File: config.mk
export PLATFORM = asap7
export DESIGN_NAME = usr_seq_flat
export DESIGN_NICKNAME = d
export VERILOG_FILES = /design/src/rtl/usr_pkg.sv /design/src/rtl/usr_if.sv /design/src/rtl/usr_step.sv /design/src/rtl/usr_seq.sv /design/src/flat_wrapper.sv
export SDC_FILE = /design/constraint.sdc
export NUM_CORES = 1
export LEC_CHECK = 0
export BUFFER_PORTS_ARGS = -buffer_cell BUFx2_ASAP7_75t_R
export CELL_PAD_IN_SITES_DETAIL_PLACEMENT = 0
export CELL_PAD_IN_SITES_GLOBAL_PLACEMENT = 1
export CORE_MARGIN = 1
export CORE_UTILIZATION = 30
export CORNER = TC
export DETAILED_ROUTE_END_ITERATION = 12
export PLACE_DENSITY = 0.71
export SYNTH_ARGS = -nofsm -noshare
export SYNTH_HDL_FRONTEND = slang
export SYNTH_HIERARCHICAL = 1
export SYNTH_MINIMUM_KEEP_SIZE = 0
export SYNTH_SLANG_ARGS = --single-unit
export TNS_END_PERCENT = 50
File: constraint.sdc
# times in ps, capacitances in fF
create_clock -name clk -period 300 [get_ports clk]
set_input_delay 75 -clock clk [delete_from_list [all_inputs] [get_ports clk]]
set_output_delay 75 -clock clk [all_outputs]
set_load 1 [all_outputs]
File: src/rtl/usr_pkg.sv
// Shared types and helpers for the universal shift sequencer (usr_seq).
package usr_pkg;

    typedef enum logic [2:0] {
        OP_NOP   = 3'd0,
        OP_SHR   = 3'd1,
        OP_SHL   = 3'd2,
        OP_LOAD  = 3'd3,
        OP_ROR   = 3'd4,
        OP_ROL   = 3'd5,
        OP_ASR   = 3'd6,
        OP_CLEAR = 3'd7
    } op_e;

    typedef enum logic {
        ST_IDLE = 1'b0,
        ST_RUN  = 1'b1
    } state_e;

    // Shifts saturate at the register width; rotates wrap, since a full turn is a no-op.
    function automatic int unsigned eff_amt(op_e op, int unsigned amt, int unsigned width);
        case (op)
            OP_SHR, OP_SHL, OP_ASR: return (amt > width) ? width : amt;
            OP_ROR, OP_ROL:         return amt % width;
            default:                return 0;
        endcase
    endfunction

endpackage

File: src/rtl/usr_if.sv
// Command/serial/status bundle between a controller and usr_seq.
interface usr_if #(
    parameter int unsigned WIDTH = 8,
    parameter int unsigned AMT_W = $clog2(WIDTH) + 1
) ();
    logic              cmd_valid;
    logic              cmd_ready;
    usr_pkg::op_e      cmd_op;
    logic [AMT_W-1:0]  cmd_amt;
    logic [WIDTH-1:0]  cmd_data;
    logic              sin_r;
    logic              sin_l;
    logic              abort;
    logic [WIDTH-1:0]  q;
    logic              sout_r;
    logic              sout_l;
    logic              busy;
    logic              done;

    modport master (
        output cmd_valid, cmd_op, cmd_amt, cmd_data, sin_r, sin_l, abort,
        input  cmd_ready, q, sout_r, sout_l, busy, done
    );

    modport slave (
        input  cmd_valid, cmd_op, cmd_amt, cmd_data, sin_r, sin_l, abort,
        output cmd_ready, q, sout_r, sout_l, busy, done
    );
endinterface

File: src/rtl/usr_step.sv
// Single-step next-value function for the shift/rotate ops; other ops hold q.
module usr_step
    import usr_pkg::*;
#(
    parameter int unsigned WIDTH = 8
) (
    input  logic [WIDTH-1:0] q,
    input  op_e              op,
    input  logic             sin_r,
    input  logic             sin_l,
    output logic [WIDTH-1:0] q_next
);

    always_comb begin
        // NOTE: assign a default before the case so every path drives q_next; otherwise a latch is inferred.
        q_next = q;
        case (op)
            OP_SHR:  q_next = {sin_r, q[WIDTH-1:1]};
            OP_SHL:  q_next = {q[WIDTH-2:0], sin_l};
            OP_ROR:  q_next = {q[0], q[WIDTH-1:1]};
            OP_ROL:  q_next = {q[WIDTH-2:0], q[WIDTH-1]};
            OP_ASR:  q_next = {q[WIDTH-1], q[WIDTH-1:1]};
            default: q_next = q;
        endcase
    end

endmodule

File: src/rtl/usr_seq.sv
// Parametrised universal shift register: one bit per clock, with load/clear, abort and done pulse.
module usr_seq
    import usr_pkg::*;
#(
    parameter int unsigned WIDTH = 8,
    parameter int unsigned AMT_W = $clog2(WIDTH) + 1
) (
    input  logic  clk,
    input  logic  rst,
    usr_if.slave  bus
);

    state_e           state, state_n;
    op_e              op_r, op_n;
    logic [AMT_W-1:0] cnt, cnt_n;
    logic [WIDTH-1:0] q_r, q_n, q_step;
    logic             done_r, done_n;
    logic [AMT_W-1:0] eff;

    assign eff = AMT_W'(eff_amt(bus.cmd_op, 32'(bus.cmd_amt), WIDTH));

    usr_step #(.WIDTH(WIDTH)) u_step (
        .q      (q_r),
        .op     (op_r),
        .sin_r  (bus.sin_r),
        .sin_l  (bus.sin_l),
        .q_next (q_step)
    );

    always_comb begin
        state_n = state;
        op_n    = op_r;
        cnt_n   = cnt;
        q_n     = q_r;
        done_n  = 1'b0;
        case (state)
            ST_IDLE: begin
                if (bus.cmd_valid) begin
                    case (bus.cmd_op)
                        OP_NOP:   done_n = 1'b1;
                        OP_LOAD:  begin q_n = bus.cmd_data; done_n = 1'b1; end
                        OP_CLEAR: begin q_n = '0;           done_n = 1'b1; end
                        default: begin
                            if (eff == '0) begin
                                done_n = 1'b1;
                            end else begin
                                state_n = ST_RUN;
                                op_n    = bus.cmd_op;
                                cnt_n   = eff;
                            end
                        end
                    endcase
                end
            end
            ST_RUN: begin
                // The final step always lands; abort only decides whether done is reported.
                if (cnt == AMT_W'(1)) begin
                    q_n     = q_step;
                    cnt_n   = '0;
                    state_n = ST_IDLE;
                    done_n  = ~bus.abort;
                end else if (bus.abort) begin
                    cnt_n   = '0;
                    state_n = ST_IDLE;
                end else begin
                    q_n   = q_step;
                    cnt_n = cnt - AMT_W'(1);
                end
            end
            default: state_n = ST_IDLE;
        endcase
    end

    // NOTE: sequential state uses non-blocking assignments so every register samples pre-edge values.
    always_ff @(posedge clk) begin
        if (rst) begin
            state  <= ST_IDLE;
            op_r   <= OP_NOP;
            cnt    <= '0;
            q_r    <= '0;
            done_r <= 1'b0;
        end else begin
            state  <= state_n;
            op_r   <= op_n;
            cnt    <= cnt_n;
            q_r    <= q_n;
            done_r <= done_n;
        end
    end

    assign bus.cmd_ready = (state == ST_IDLE);
    assign bus.busy      = (state == ST_RUN);
    assign bus.q         = q_r;
    assign bus.sout_r    = q_r[0];
    assign bus.sout_l    = q_r[WIDTH-1];
    assign bus.done      = done_r;

endmodule

File: src/flat_wrapper.sv
// flat-port wrapper written by rule: the top's interface ports become plain ports
module usr_seq_flat import usr_pkg::*;
#(
    parameter int unsigned WIDTH = 8,
    parameter int unsigned AMT_W = $clog2(WIDTH) + 1
)
  (clk, rst, bus_cmd_valid, bus_cmd_op, bus_cmd_amt, bus_cmd_data, bus_sin_r, bus_sin_l, bus_abort, bus_cmd_ready, bus_q, bus_sout_r, bus_sout_l, bus_busy, bus_done);
  usr_if #(.WIDTH(WIDTH), .AMT_W(AMT_W)) bus_i ();
  input  logic clk;
  input  logic rst;
  input wire logic [$bits(bus_i.cmd_valid)-1:0] bus_cmd_valid;
  input wire logic [$bits(bus_i.cmd_op)-1:0] bus_cmd_op;
  input wire logic [$bits(bus_i.cmd_amt)-1:0] bus_cmd_amt;
  input wire logic [$bits(bus_i.cmd_data)-1:0] bus_cmd_data;
  input wire logic [$bits(bus_i.sin_r)-1:0] bus_sin_r;
  input wire logic [$bits(bus_i.sin_l)-1:0] bus_sin_l;
  input wire logic [$bits(bus_i.abort)-1:0] bus_abort;
  output wire logic [$bits(bus_i.cmd_ready)-1:0] bus_cmd_ready;
  output wire logic [$bits(bus_i.q)-1:0] bus_q;
  output wire logic [$bits(bus_i.sout_r)-1:0] bus_sout_r;
  output wire logic [$bits(bus_i.sout_l)-1:0] bus_sout_l;
  output wire logic [$bits(bus_i.busy)-1:0] bus_busy;
  output wire logic [$bits(bus_i.done)-1:0] bus_done;
  assign bus_i.cmd_valid = bus_cmd_valid;
  assign bus_i.cmd_op = bus_cmd_op;
  assign bus_i.cmd_amt = bus_cmd_amt;
  assign bus_i.cmd_data = bus_cmd_data;
  assign bus_i.sin_r = bus_sin_r;
  assign bus_i.sin_l = bus_sin_l;
  assign bus_i.abort = bus_abort;
  assign bus_cmd_ready = bus_i.cmd_ready;
  assign bus_q = bus_i.q;
  assign bus_sout_r = bus_i.sout_r;
  assign bus_sout_l = bus_i.sout_l;
  assign bus_busy = bus_i.busy;
  assign bus_done = bus_i.done;
  usr_seq #(.WIDTH(WIDTH), .AMT_W(AMT_W)) u_core (.clk(clk), .rst(rst), .bus(bus_i));
endmodule
**Yosys cells after proc, flatten, opt, wreduce, memory -nomap -nowiden**

Cells that the tools add are included.

- Register bits: 17
- Input bits: 21
- Output and inout bits: 13
- Word-level logic and storage cells: 62

- Add/sub/neg operators: 1
- $lt $le $gt $ge: 1
- Equality and inequality tests: 18
- Mux-type cells: 25
- Bitwise operators: 4
- Reduce and logical (&&, ||, !) cells: 8

Operators by type and width:

| kind | count |
|---|---|
| 8-bit case mux with 5 select lines | 1 |
| 8-bit case mux with 2 select lines | 2 |
| 4-bit 2-to-1 mux | 6 |
| 8-bit 2-to-1 mux | 3 |
| 3-bit == test, second input constant | 7 |
| 4-bit case mux with 2 select lines | 2 |
| 3-bit by 2-bit == test with 1-bit output, second input constant | 3 |
| 1-bit 2-to-1 mux | 9 |
| 3-bit by 1-bit == test with 1-bit output, second input constant | 2 |
| 2-bit != test, second input constant | 3 |
| 3-bit AND reduction | 2 |
| 3-bit OR reduction | 2 |
| 4-bit by 1-bit == test with 1-bit output, second input constant | 1 |
| 4-bit greater-than comparator, second input constant | 1 |
| 4-bit logical NOT | 1 |
| 1-bit inverter | 4 |
| 1-bit case mux with 2 select lines | 2 |
| 4-bit AND reduction | 1 |
| 4-bit by 1-bit subtractor with 4-bit output, second input constant | 1 |
| 3-bit logical NOT | 1 |
| 3-bit by 1-bit != test with 1-bit output, second input constant | 1 |
| 3-bit != test, second input constant | 1 |
| 2-bit OR reduction | 1 |

**Longest topological paths before layout**

Gate-level depths: netlist of run 1.

- Depth in word-level cells: 8
- Depth in mapped cells: 8

**Hierarchy**

The synthesis of run 1 kept the hierarchy.

By module, submodules not included:

| module | times used | cells an instance | area each (µm²) | seq. area each (µm²) |
|---|---|---|---|---|
| usr_seq | 1 | 113 | 15.207 | 4.957 |
| usr_step | 1 | 63 | 6.211 | 0.000 |

**Worst setup path before layout of run 1**

OpenSTA, ideal clock, no wires.

- Path type: reg2reg
- From: register u_core.op_r[0]
- To: register u_core.q_r[0] (netlist: u_core/bus.q[0])
- Arrival time: 270.5 ps
- Required time: 293.2 ps
- Path slack: 22.7 ps
- Stages on the path, launching flop included: 9
- Buffers on the path: 1
- Cells stage by stage: DFFHQNx1 -> INVx1 -> BUFx6f -> OR2x2 -> OA211x2 -> OR3x1 -> OA211x2 -> AO221x1 -> OA211x2

- Cells in the longest elaborated chain, start to end: 5
- Elaborated cells between the ends (all ways): 9

RTL lines:

| item | line | text |
|---|---|---|
| start: declaration | usr_seq.sv:14 | `op_e op_r, op_n;` |
| start signal: assignment | usr_seq.sv:84 | `op_r <= op_n;` |
| 3-bit == test (tied with other cells) | usr_step.sv:17 | `case (op)` |
| 8-bit case mux with 5 select lines (*) | usr_step.sv:17 |  |
| named net u_core.q_step[0] | usr_seq.sv:16 | `logic [WIDTH-1:0] q_r, q_n, q_step;` |
| 8-bit 2-to-1 mux | usr_seq.sv:62 | `end else if (bus.abort) begin` |
| 8-bit 2-to-1 mux (*) | usr_seq.sv:57 | `if (cnt == AMT_W'(1)) begin` |
| 8-bit case mux with 2 select lines (*) | usr_seq.sv:36 | `case (state)` |
| end signal: assignment | usr_seq.sv:86 | `q_r <= q_n;` |
| end: declaration | usr_seq.sv:16 |  |

The timed path passes the listed nets; every way through them passes the cells marked *. The select of a mux whose other input is x is not followed.
A chain may end at the register's enable or synchronous reset.

**Final worst setup path of run 1**

- From: register u_core.op_r[1]
- To: register u_core.q_r[5] (netlist: u_core/bus.q[5])

The elaborated chain is that of the path after synthesis.

==> results of run 1 <==
==> final cells by class <==
cell class,instances,area share (%)
clock buffer,4,1.65
inverter,23,4.10
multi-input combinational,124,55.9
sequential,17,19.4
tap,60,6.83
timing repair buffer,41,12.1
==> stage by stage <==
step	power (uW)	hold WS, ps	cells	setup slack [ps]	setup TNS, ps
after detailed placement	176	62.5	265	-11.1	-19.0
after global routing	229	45.4	269	7.29	0
final	222	47.2	269	17.7	0
after floorplan	159	58.7	176	22.7	0
after global placement	176	61.1	265	-6.24	-6.24
after CTS	222	46.3	269	5.55	0
==> path summary, 6_finish.rpt <==
check / from / to / slack, ps / depth (start not counted)
worst min register to register: u_core/op_r[1] / u_core/op_r[1] / 61 / 1
worst min-delay path: rst / u_core/bus.busy / 47 / 2
worst max register to register: u_core/op_r[1] / u_core/bus.q[5] / 18 / 7
worst max-delay path: u_core/op_r[1] / u_core/bus.q[5] / 18 / 7
==> synthesized netlist by cell type (2+ instances only) <==
cell,n
AND2x2,17
AND3x1,5
AND4x1,4
AO21x1,12
AO21x2,2
AO221x1,14
AO22x1,3
AO32x1,4
AOI21x1,4
AOI221x1,7
AOI22x1,2
BUFx2,6
BUFx3,3
BUFx6f,2
DFFHQNx1,17
INVx1,22
NAND2x1,3
NAND2x2,2
NOR2x1,4
NOR3x1,2
OA211x2,11
OA21x2,8
OA22x2,2
OR2x2,3
OR3x1,8
XNOR2x2,2
==> kinds of logic after synthesis <==
| family | count (synthesis) | synth area share, % |
|---|---|---|
| flops | 17 | 23.1 |
| compound gates | 72 | 43.3 |
| xor+xnor | 2 | 1.50 |
| simple gates | 50 | 22.1 |
| buf+inv | 35 | 9.94 |
==> per-layer routing <==
layer,share of wire [%],track usage [%],up-vias
M5,2.4,1.37,0
M4,9.8,2.28,14
M6,0,0,0
M3,47,10.9,96
M7,0,0,-
M1,-,-,727
M2,41,12.6,1008
==> report_power, final <==
group          leakage, uW  total (uW)  internal (uW)  switching [uW]
Sequential         0.00382        81.8           76.1            5.65
Combinational       0.0173        91.3           46.1            45.2
Clock             0.000512        49.3           24.3            25.0
Total               0.0216         222            146            75.9
==> sequential cells by signal, summed over array words and instances (netlist names) <==
| name | cells |
|---|---|
| u_core/bus.done | 1 |
| u_core/bus.busy | 1 |
| u_core/cnt | 4 |
| u_core/op_r | 3 |
| u_core/bus.q | 8 |
==> timing repair <==
| item | CTS | global route |
|---|---|---|
| gates resized for setup | 1 | 1 |
| hold endpoints to repair | 0 | 0 |
| setup endpoints to repair | 4 | 2 |
==> impl_metrics.py, run 1 <==
metrics = {
    "synth": {
        "synth-main-ff-cell": "DFFHQNx1",
        "synth_largest_area_cell": "DFFHQNx1",
        "yosys_warnings": 34,
        "synthArstFlopShare_pct": 0,
        "synth_nets": 197,
        "ys_types": 33,
        "synth.area.top_cells": "DFFHQNx1, AO221x1, AND2x2",
        "ys_ff_latch": 17,
        "syn_area_sq_um": 21.4,
        "ys_seq_area_share_pct": 23.1,
        "avgSynthCellArea_sq_um": 0.122,
        "yosysTopAreaCellShare_pct": 23.1,
        "synthCells": 176,
    },
    "sta": {
        "finalSetupViolCount": 0,
        "hold_viol_final": 0,
        "tightestPinTransition_ps": 95.0,
        "max_freq_mhz": 3540,
        "period_minus_slack_ps": 282,
        "rsz0062_at_grt": "false",
        "final.period_utilization_pct": 94.1,
        "skew_ps": 3.94,
        "max_slew_margin_pct": 70.3,
        "drv_slew": 0,
    },
    "critical_path": {
        "worst-path-buf-inv": 2,
        "slowest_stage": "DFFHQNx1",
        "worst-setup-path-type": "reg -> reg",
        "critical_path.endpoint_type": "flip-flop",
        "required_ps": 348,
        "crit_arrival_ps": 330,
        "cp_top_family": "compound AO/OA/AOI/OAI gates",
        "crit_chain": "INVx1, INVx1, AND2x2, AO32x1, AO221x1, AO221x1, OA211x2",
        "critical_path.max_stage_delay_ps": 61,
        "critical_path_peak_fanout": 6,
        "cp-start-kind": "flip-flop",
    },
    "grt": {
        "grt_max_degree": 16,
        "grt_pass1_vias": 1718,
        "grt_usage_pct": 5.57,
        "gr-total-overflow": 0,
        "grt_pass1_wl_um": 795,
    },
    "placement": {
        "dpl.hpwl_um": 374,
        "gp_congestion": 0.536,
        "placed_area_sq_um": 25.2,
        "io_buffer_count": 33,
    },
    "floorplan": {
        "die_height_um": 10.4,
        "fp.dieArea_sq_um": 109,
        "floorplan.initialDensity_pct": 31.6,
        "die_w_um": 10.4,
        "rows": 30,
        "core-area_sq_um": 67.8,
        "floorplan.io_pins": 34,
    },
    "cells_and_area": {
        "layout_common_cells": "BUFx2, INVx1, AND2x2, DFFHQNx1, AO221x1",
        "final_area_sq_um": 25.6,
        "nNetsFinal": 231,
        "fillers": 362,
        "antennaDiodeCount": 0,
        "seq_area_sq_um": 4.96,
        "drive_above_1_share_pct": 46.9,
        "area_growth_syn_to_layout_pct": 19.6,
        "multi_input_area_sq_um": 14.3,
        "layout_commonest_cell": "BUFx2",
        "final_util_pct": 37.8,
    },
    "clock_tree": {
        "cts_setup_buffers": 0,
        "cts_hold_buf": 0,
        "htreeDepth": 1,
        "clk_pin_slew_ps": 36,
        "numCtsBuffers": 3,
        "cts_tree": "built",
        "clk_path_buf_depth": 2,
        "root_buffer": "BUFx2",
        "clock_latency_ps": 47,
        "cts.sinks": 17,
    },
    "routing": {
        "drt-initial-drc-count": 46,
        "wirelength_um": 492,
        "drcViolationCount": 0,
        "post_drt_wl_per_cell_um": 1.83,
        "dr.pass1.iters": 4,
        "dr_wl_m4_um": 48,
        "ant_nets": 0,
        "vias": 1845,
        "dr_wl_m3_um": 231,
        "vias_per_cell": 6.86,
        "wl_m2_um": 200,
    },
    "min_path": {
        "hold_class": "in -> reg",
    },
    "power": {
        "power.density_nw_per_um2": 8680,
        "cellLeakagePower_uw": 0.0216,
        "ir_worst_vdd_v": 0.00180,
    },
    "run": {
        "drv_cap": 0,
    },
    "outcome": {
        "status": "complete, no violations",
    },
}
(Power assumes the default switching activity.)
==> inputs of run 2 (changes only) <==
- ABC_AREA: not set -> 1
- PLACE_DENSITY: 0.71 -> 0.7
==> impl_metrics.py, run 2 <==
metrics = {
    "cells_and_area": {
        "antennaDiodeCount": 0,
        "layout_commonest_cell": "INVx1",
        "final_util_pct": 35.7,
        "largest_reg_flops": 8,
        "layout_common_cells": "INVx1, OAI21x1, BUFx2",
        "area_growth_syn_to_layout_pct": 14.7,
        "nNetsFinal": 274,
        "drive_above_1_share_pct": 38.9,
    },
    "sta": {
        "period_minus_slack_ps": 284,
        "rsz0062_at_grt": "false",
        "max_freq_mhz": 3520,
        "finalSetupViolCount": 0,
        "drv_slew": 0,
        "hold_viol_final": 0,
        "max_slew_margin_pct": 70.0,
        "fin_setup_tns_ps": 0,
        "final.period_utilization_pct": 94.8,
        "fin_hold_ws_ps": 40.4,
        "tightestPinTransition_ps": 95.8,
        "skew_ps": 4.90,
    },
    "critical_path": {
        "cp_top_family": "flip-flops",
        "critical_path_peak_fanout": 21,
        "slowest_stage": "DFFHQNx1",
        "worst-setup-path-type": "reg -> out",
        "critical_path.endpoint_type": "primary output",
        "critical_path.max_stage_delay_ps": 82,
        "cp-start-kind": "flip-flop",
        "worst-path-buf-inv": 2,
        "r2r_slack_ps": 26,
        "crit_arrival_ps": 209,
        "crit_chain": "BUFx4f, BUFx2",
        "required_ps": 225,
    },
    "run": {
        "drv_cap": 0,
    },
    "routing": {
        "vias_per_cell": 5.49,
        "vias": 1745,
        "ant_nets": 0,
        "drcViolationCount": 0,
        "dr.pass1.iters": 4,
        "post_drt_wl_per_cell_um": 1.43,
        "drt-initial-drc-count": 26,
        "wirelength_um": 456,
    },
    "clock_tree": {
        "cts-resized-gates": 0,
        "numCtsBuffers": 3,
        "clock_latency_ps": 47,
        "cts_tree": "built",
        "root_buffer": "BUFx2",
        "cts_hold_buf": 0,
        "clk_path_buf_depth": 2,
        "htreeDepth": 1,
        "cts.sinks": 17,
        "cts_setup_buffers": 0,
        "clk_pin_slew_ps": 35,
    },
    "placement": {
        "gp_congestion": 0.555,
        "dpl.hpwl_um": 376,
        "io_buffer_count": 33,
    },
    "floorplan": {
        "die_height_um": 11.2,
        "core-area_sq_um": 81.8,
        "rows": 33,
        "floorplan.initialDensity_pct": 31.1,
        "floorplan.io_pins": 34,
        "fp.dieArea_sq_um": 126,
        "die_w_um": 11.2,
    },
    "power": {
        "power.density_nw_per_um2": 8310,
        "cellLeakagePower_uw": 0.0237,
        "ir_worst_vdd_v": 0.00202,
    },
    "synth": {
        "yosys-top-cells-count": "INVx1, OAI21x1, AOI21x1",
        "avgSynthCellArea_sq_um": 0.115,
        "yosysTopAreaCellShare_pct": 19.5,
        "synthCells": 221,
        "yosys_warnings": 34,
        "synth_nets": 242,
        "yosysMostFrequentCell": "INVx1",
        "syn_area_sq_um": 25.5,
        "synth-main-ff-cell": "DFFHQNx1",
        "synth_largest_area_cell": "DFFHQNx1",
        "ys_seq_area_share_pct": 19.5,
        "ys_ff_latch": 17,
        "ys_types": 31,
        "synth.area.top_cells": "DFFHQNx1, OAI21x1, AOI21x1",
        "synthArstFlopShare_pct": 0,
    },
    "grt": {
        "grt_max_degree": 22,
        "gr-total-overflow": 0,
        "grt_pass1_wl_um": 788,
        "grt_pass1_vias": 1790,
        "grt_usage_pct": 4.79,
    },
    "outcome": {
        "status": "complete, no violations",
    },
    "min_path": {
        "hold_class": "in -> reg",
    },
}
## run 2: cell types whose count changed in the layout (fill, tap and decap cells not counted), sizes merged, moves of 9 or more
cell / delta
AO21: -14
AO221: -14
AOI21: +15
INV: +25
NOR2: +17
OA211: -11
OAI21: +38
OR3: -9
## run 2: through the flow
| stage | setup slack [ps] | power (uW) | std cells | instance area [sq um] |
|---|---|---|---|---|
| 4_1_cts | 3.44 | 245 | 318 | 29.2 |
| 3_5_place_dp | 25.7 | 209 | 314 | 28.9 |
| 6_report | 15.7 | 243 | 318 | 29.2 |
| 3_3_place_gp | 28.2 | 209 | 314 | 28.9 |
| 2_1_floorplan | 28.6 | 198 | 221 | 25.5 |
| 5_1_grt | 7.12 | 253 | 318 | 29.2 |
## run 2: cell type report
type / count / area [sq um]
Timing Repair Buffer: 40 / 3.11
Sequential cell: 17 / 4.96
Tap cell: 66 / 1.92
Inverter: 48 / 2.32
Fill cell: 440 / 52.6
Clock buffer: 4 / 0.292
Multi-Input combinational cell: 143 / 16.6
## run 2: kinds of logic after synthesis
| kind of cell | count (synthesis) | synth area share [%] |
|---|---|---|
| AOI/OAI and AO/OA | 74 | 33.7 |
| and+or+nand+nor | 65 | 28.9 |
| buffers and inverters | 61 | 15.3 |
| DFF | 17 | 19.5 |
| xor gates and xnor gates | 4 | 2.58 |
## run 2: path summary, 6_finish.rpt
kind	from	to	depth (start not counted)
setup / recovery	u_core/bus.busy	bus_cmd_ready	2
hold / removal	rst	u_core/cnt[3]	2
setup reg to reg	u_core/op_r[1]	u_core/bus.q[7]	10
hold reg to reg	u_core/bus.q[1]	u_core/bus.q[1]	2
## run 2: routing by layer
metal  vias up  global-route usage (%)  routed length [um]
M1         755                       -                   -
M6           0                       0                   0
M7           -                       0                   0
M5           0                    1.27                  18
M2         917                    11.1                 202
M3          57                    9.05                 202
M4          16                    1.94                  32
## run 2: power by group
group,switching [uW],internal (uW)
Sequential,3.85,75.3
Combinational,72.5,54.0
Clock,23.3,13.6
Total,99.7,143
==> inputs of run 3 (changes only) <==
--- a/config.mk
+++ b/config.mk
@@ -7,3 +7,2 @@
 export LEC_CHECK = 0
-export ABC_AREA = 1
 export BUFFER_PORTS_ARGS = -buffer_cell BUFx2_ASAP7_75t_R
@@ -15,3 +14,3 @@
 export DETAILED_ROUTE_END_ITERATION = 12
-export PLACE_DENSITY = 0.7
+export PLACE_DENSITY = 0.71
 export SYNTH_ARGS = -nofsm -noshare
==> constraint.sdc (replaced) <==
# times in ps, capacitances in fF
create_clock -name clk -period 300 [get_ports clk]
set_input_delay 30 -clock clk [delete_from_list [all_inputs] [get_ports clk]]
set_output_delay 30 -clock clk [all_outputs]
set_load 1 [all_outputs]
==> impl_metrics.py, run 3 (synthesis results as in run 1) <==
metrics = {
    "critical_path": {
        "crit_start": "u_core/op_r[1]",
        "slowest_stage": "DFFHQNx1",
        "crit_path_end": "u_core/bus.q[5]",
        "crit_chain": "INVx1, INVx1, AND2x2, AO32x1, AO221x1, AO221x1, OA211x2",
        "required_ps": 347,
        "critical_path_peak_fanout": 6,
        "reg2reg_from": "u_core/op_r[1]",
        "critical_path.endpoint_type": "flip-flop",
        "r2r_slack_ps": 15,
        "crit_arrival_ps": 333,
        "ff2ff_path_depth": 7,
        "r2r-end": "u_core/bus.q[5]",
        "critical_path.max_stage_delay_ps": 62,
        "worst-setup-path-type": "reg -> reg",
        "cp-start-kind": "flip-flop",
    },
    "sta": {
        "hold_viol_final": 0,
        "drv_slew": 0,
        "finalSetupViolCount": 0,
        "tightestPinTransition_ps": 104,
        "rsz0062_at_grt": "false",
        "skew_ps": 3.97,
        "fin_hold_ws_ps": 1.18,
        "finalWorstSetupSlack_ps": 14.9,
        "max_freq_mhz": 3510,
        "period_minus_slack_ps": 285,
        "final.period_utilization_pct": 95.0,
        "max_slew_margin_pct": 67.6,
    },
    "placement": {
        "pre_cts_ws_ps": -11.9,
        "post-place-cells": 265,
        "dpl.hpwl_um": 377,
        "io_buffer_count": 33,
        "gp_congestion": 0.530,
        "placed_area_sq_um": 25.2,
    },
    "routing": {
        "drcViolationCount": 0,
        "ant_nets": 0,
        "drt-initial-drc-count": 65,
        "vias": 1822,
        "post_drt_wl_per_cell_um": 1.88,
        "wl_m2_um": 207,
        "wirelength_um": 506,
        "dr.pass1.iters": 4,
        "vias_per_cell": 6.77,
        "dr_wl_m3_um": 237,
        "dr_wl_m4_um": 49,
    },
    "run": {
        "drv_cap": 0,
    },
    "power": {
        "cellLeakagePower_uw": 0.0216,
        "power.density_nw_per_um2": 8680,
        "ir_worst_vdd_v": 0.00163,
    },
    "grt": {
        "gr-total-overflow": 0,
        "grt_max_degree": 16,
        "grt_pass1_wl_um": 826,
        "grt_usage_pct": 5.85,
        "grt_pass1_vias": 1710,
    },
    "clock_tree": {
        "cts.sinks": 17,
        "cts_tree": "built",
        "htreeDepth": 1,
        "cts_setup_buffers": 0,
        "numCtsBuffers": 3,
        "clk_pin_slew_ps": 36,
        "root_buffer": "BUFx2",
        "clock_latency_ps": 47,
        "clk_path_buf_depth": 2,
    },
    "cells_and_area": {
        "antennaDiodeCount": 0,
        "final_cell_count_no_fill": 269,
        "seq_area_sq_um": 4.96,
        "final_area_sq_um": 25.6,
        "area_growth_syn_to_layout_pct": 19.6,
        "largest_reg_flops": 8,
        "multi_input_area_sq_um": 14.3,
        "drive_above_1_share_pct": 46.9,
        "fillers": 368,
        "layout_common_cells": "BUFx2, INVx1, AND2x2, DFFHQNx1, AO221x1",
        "layout_commonest_cell": "BUFx2",
        "nNetsFinal": 231,
        "final_util_pct": 37.8,
    },
    "floorplan": {
        "die_w_um": 10.4,
        "floorplan.io_pins": 34,
        "die_height_um": 10.4,
        "rows": 30,
        "fp.dieArea_sq_um": 109,
        "core-area_sq_um": 67.8,
        "floorplan.initialDensity_pct": 31.6,
    },
    "min_path": {
        "hold_class": "in -> reg",
    },
    "outcome": {
        "status": "complete, no violations",
    },
}
-- run 3: worst max-delay path: cells and delay by family (launching register included) --
family	cells	cell delay, ps
simple gates	1	34
compound gates	4	128
flops	1	62
buf+inv	2	61
-- run 3: routing by layer --
metal  track usage, %  share of wire (%)
M2               13.9                 41
M4               2.31                9.7
M3               10.9                 47
M5               1.49                2.4
M6                  0                  0
M7                  0                  0
-- run 3: repair_timing --
item	CTS	global route
hold buffers	0	0
setup endpoints to repair	4	3
gates resized for setup	1	1
-- run 3: through the flow --
step / setup TNS, ps / total power, uW
2_1_floorplan: 0 / 159
3_3_place_gp: -6.72 / 176
3_5_place_dp: -24.7 / 176
4_1_cts: 0 / 223
5_1_grt: 0 / 229
6_report: 0 / 222
-- run 3: worst min-delay path by stage --
stage,from,endpoint,slack (ps),cells past startpoint
after floorplan,bus_abort,u_core/bus.busy,42,2
after global placement,rst,u_core/bus.busy,59,2
after detailed placement,rst,u_core/bus.busy,59,2
after CTS,rst,u_core/bus.busy,0.8,2
after global routing,rst,u_core/bus.busy,0.8,2
final,rst,u_core/bus.busy,1,2
-- run 3: power breakdown --
part	switching [uW]	internal [uW]	total (uW)
combinational	45.0	46.1	91.1
clock	24.6	24.3	48.8
sequential	6.27	76.2	82.4
-- run 3: final cells by class --
cell class                 instances  area share (%)
sequential                        17            19.4
inverter                          23            4.10
multi-input combinational        124            55.9
tap                               60            6.83
timing repair buffer              41            12.1
clock buffer                       4            1.65
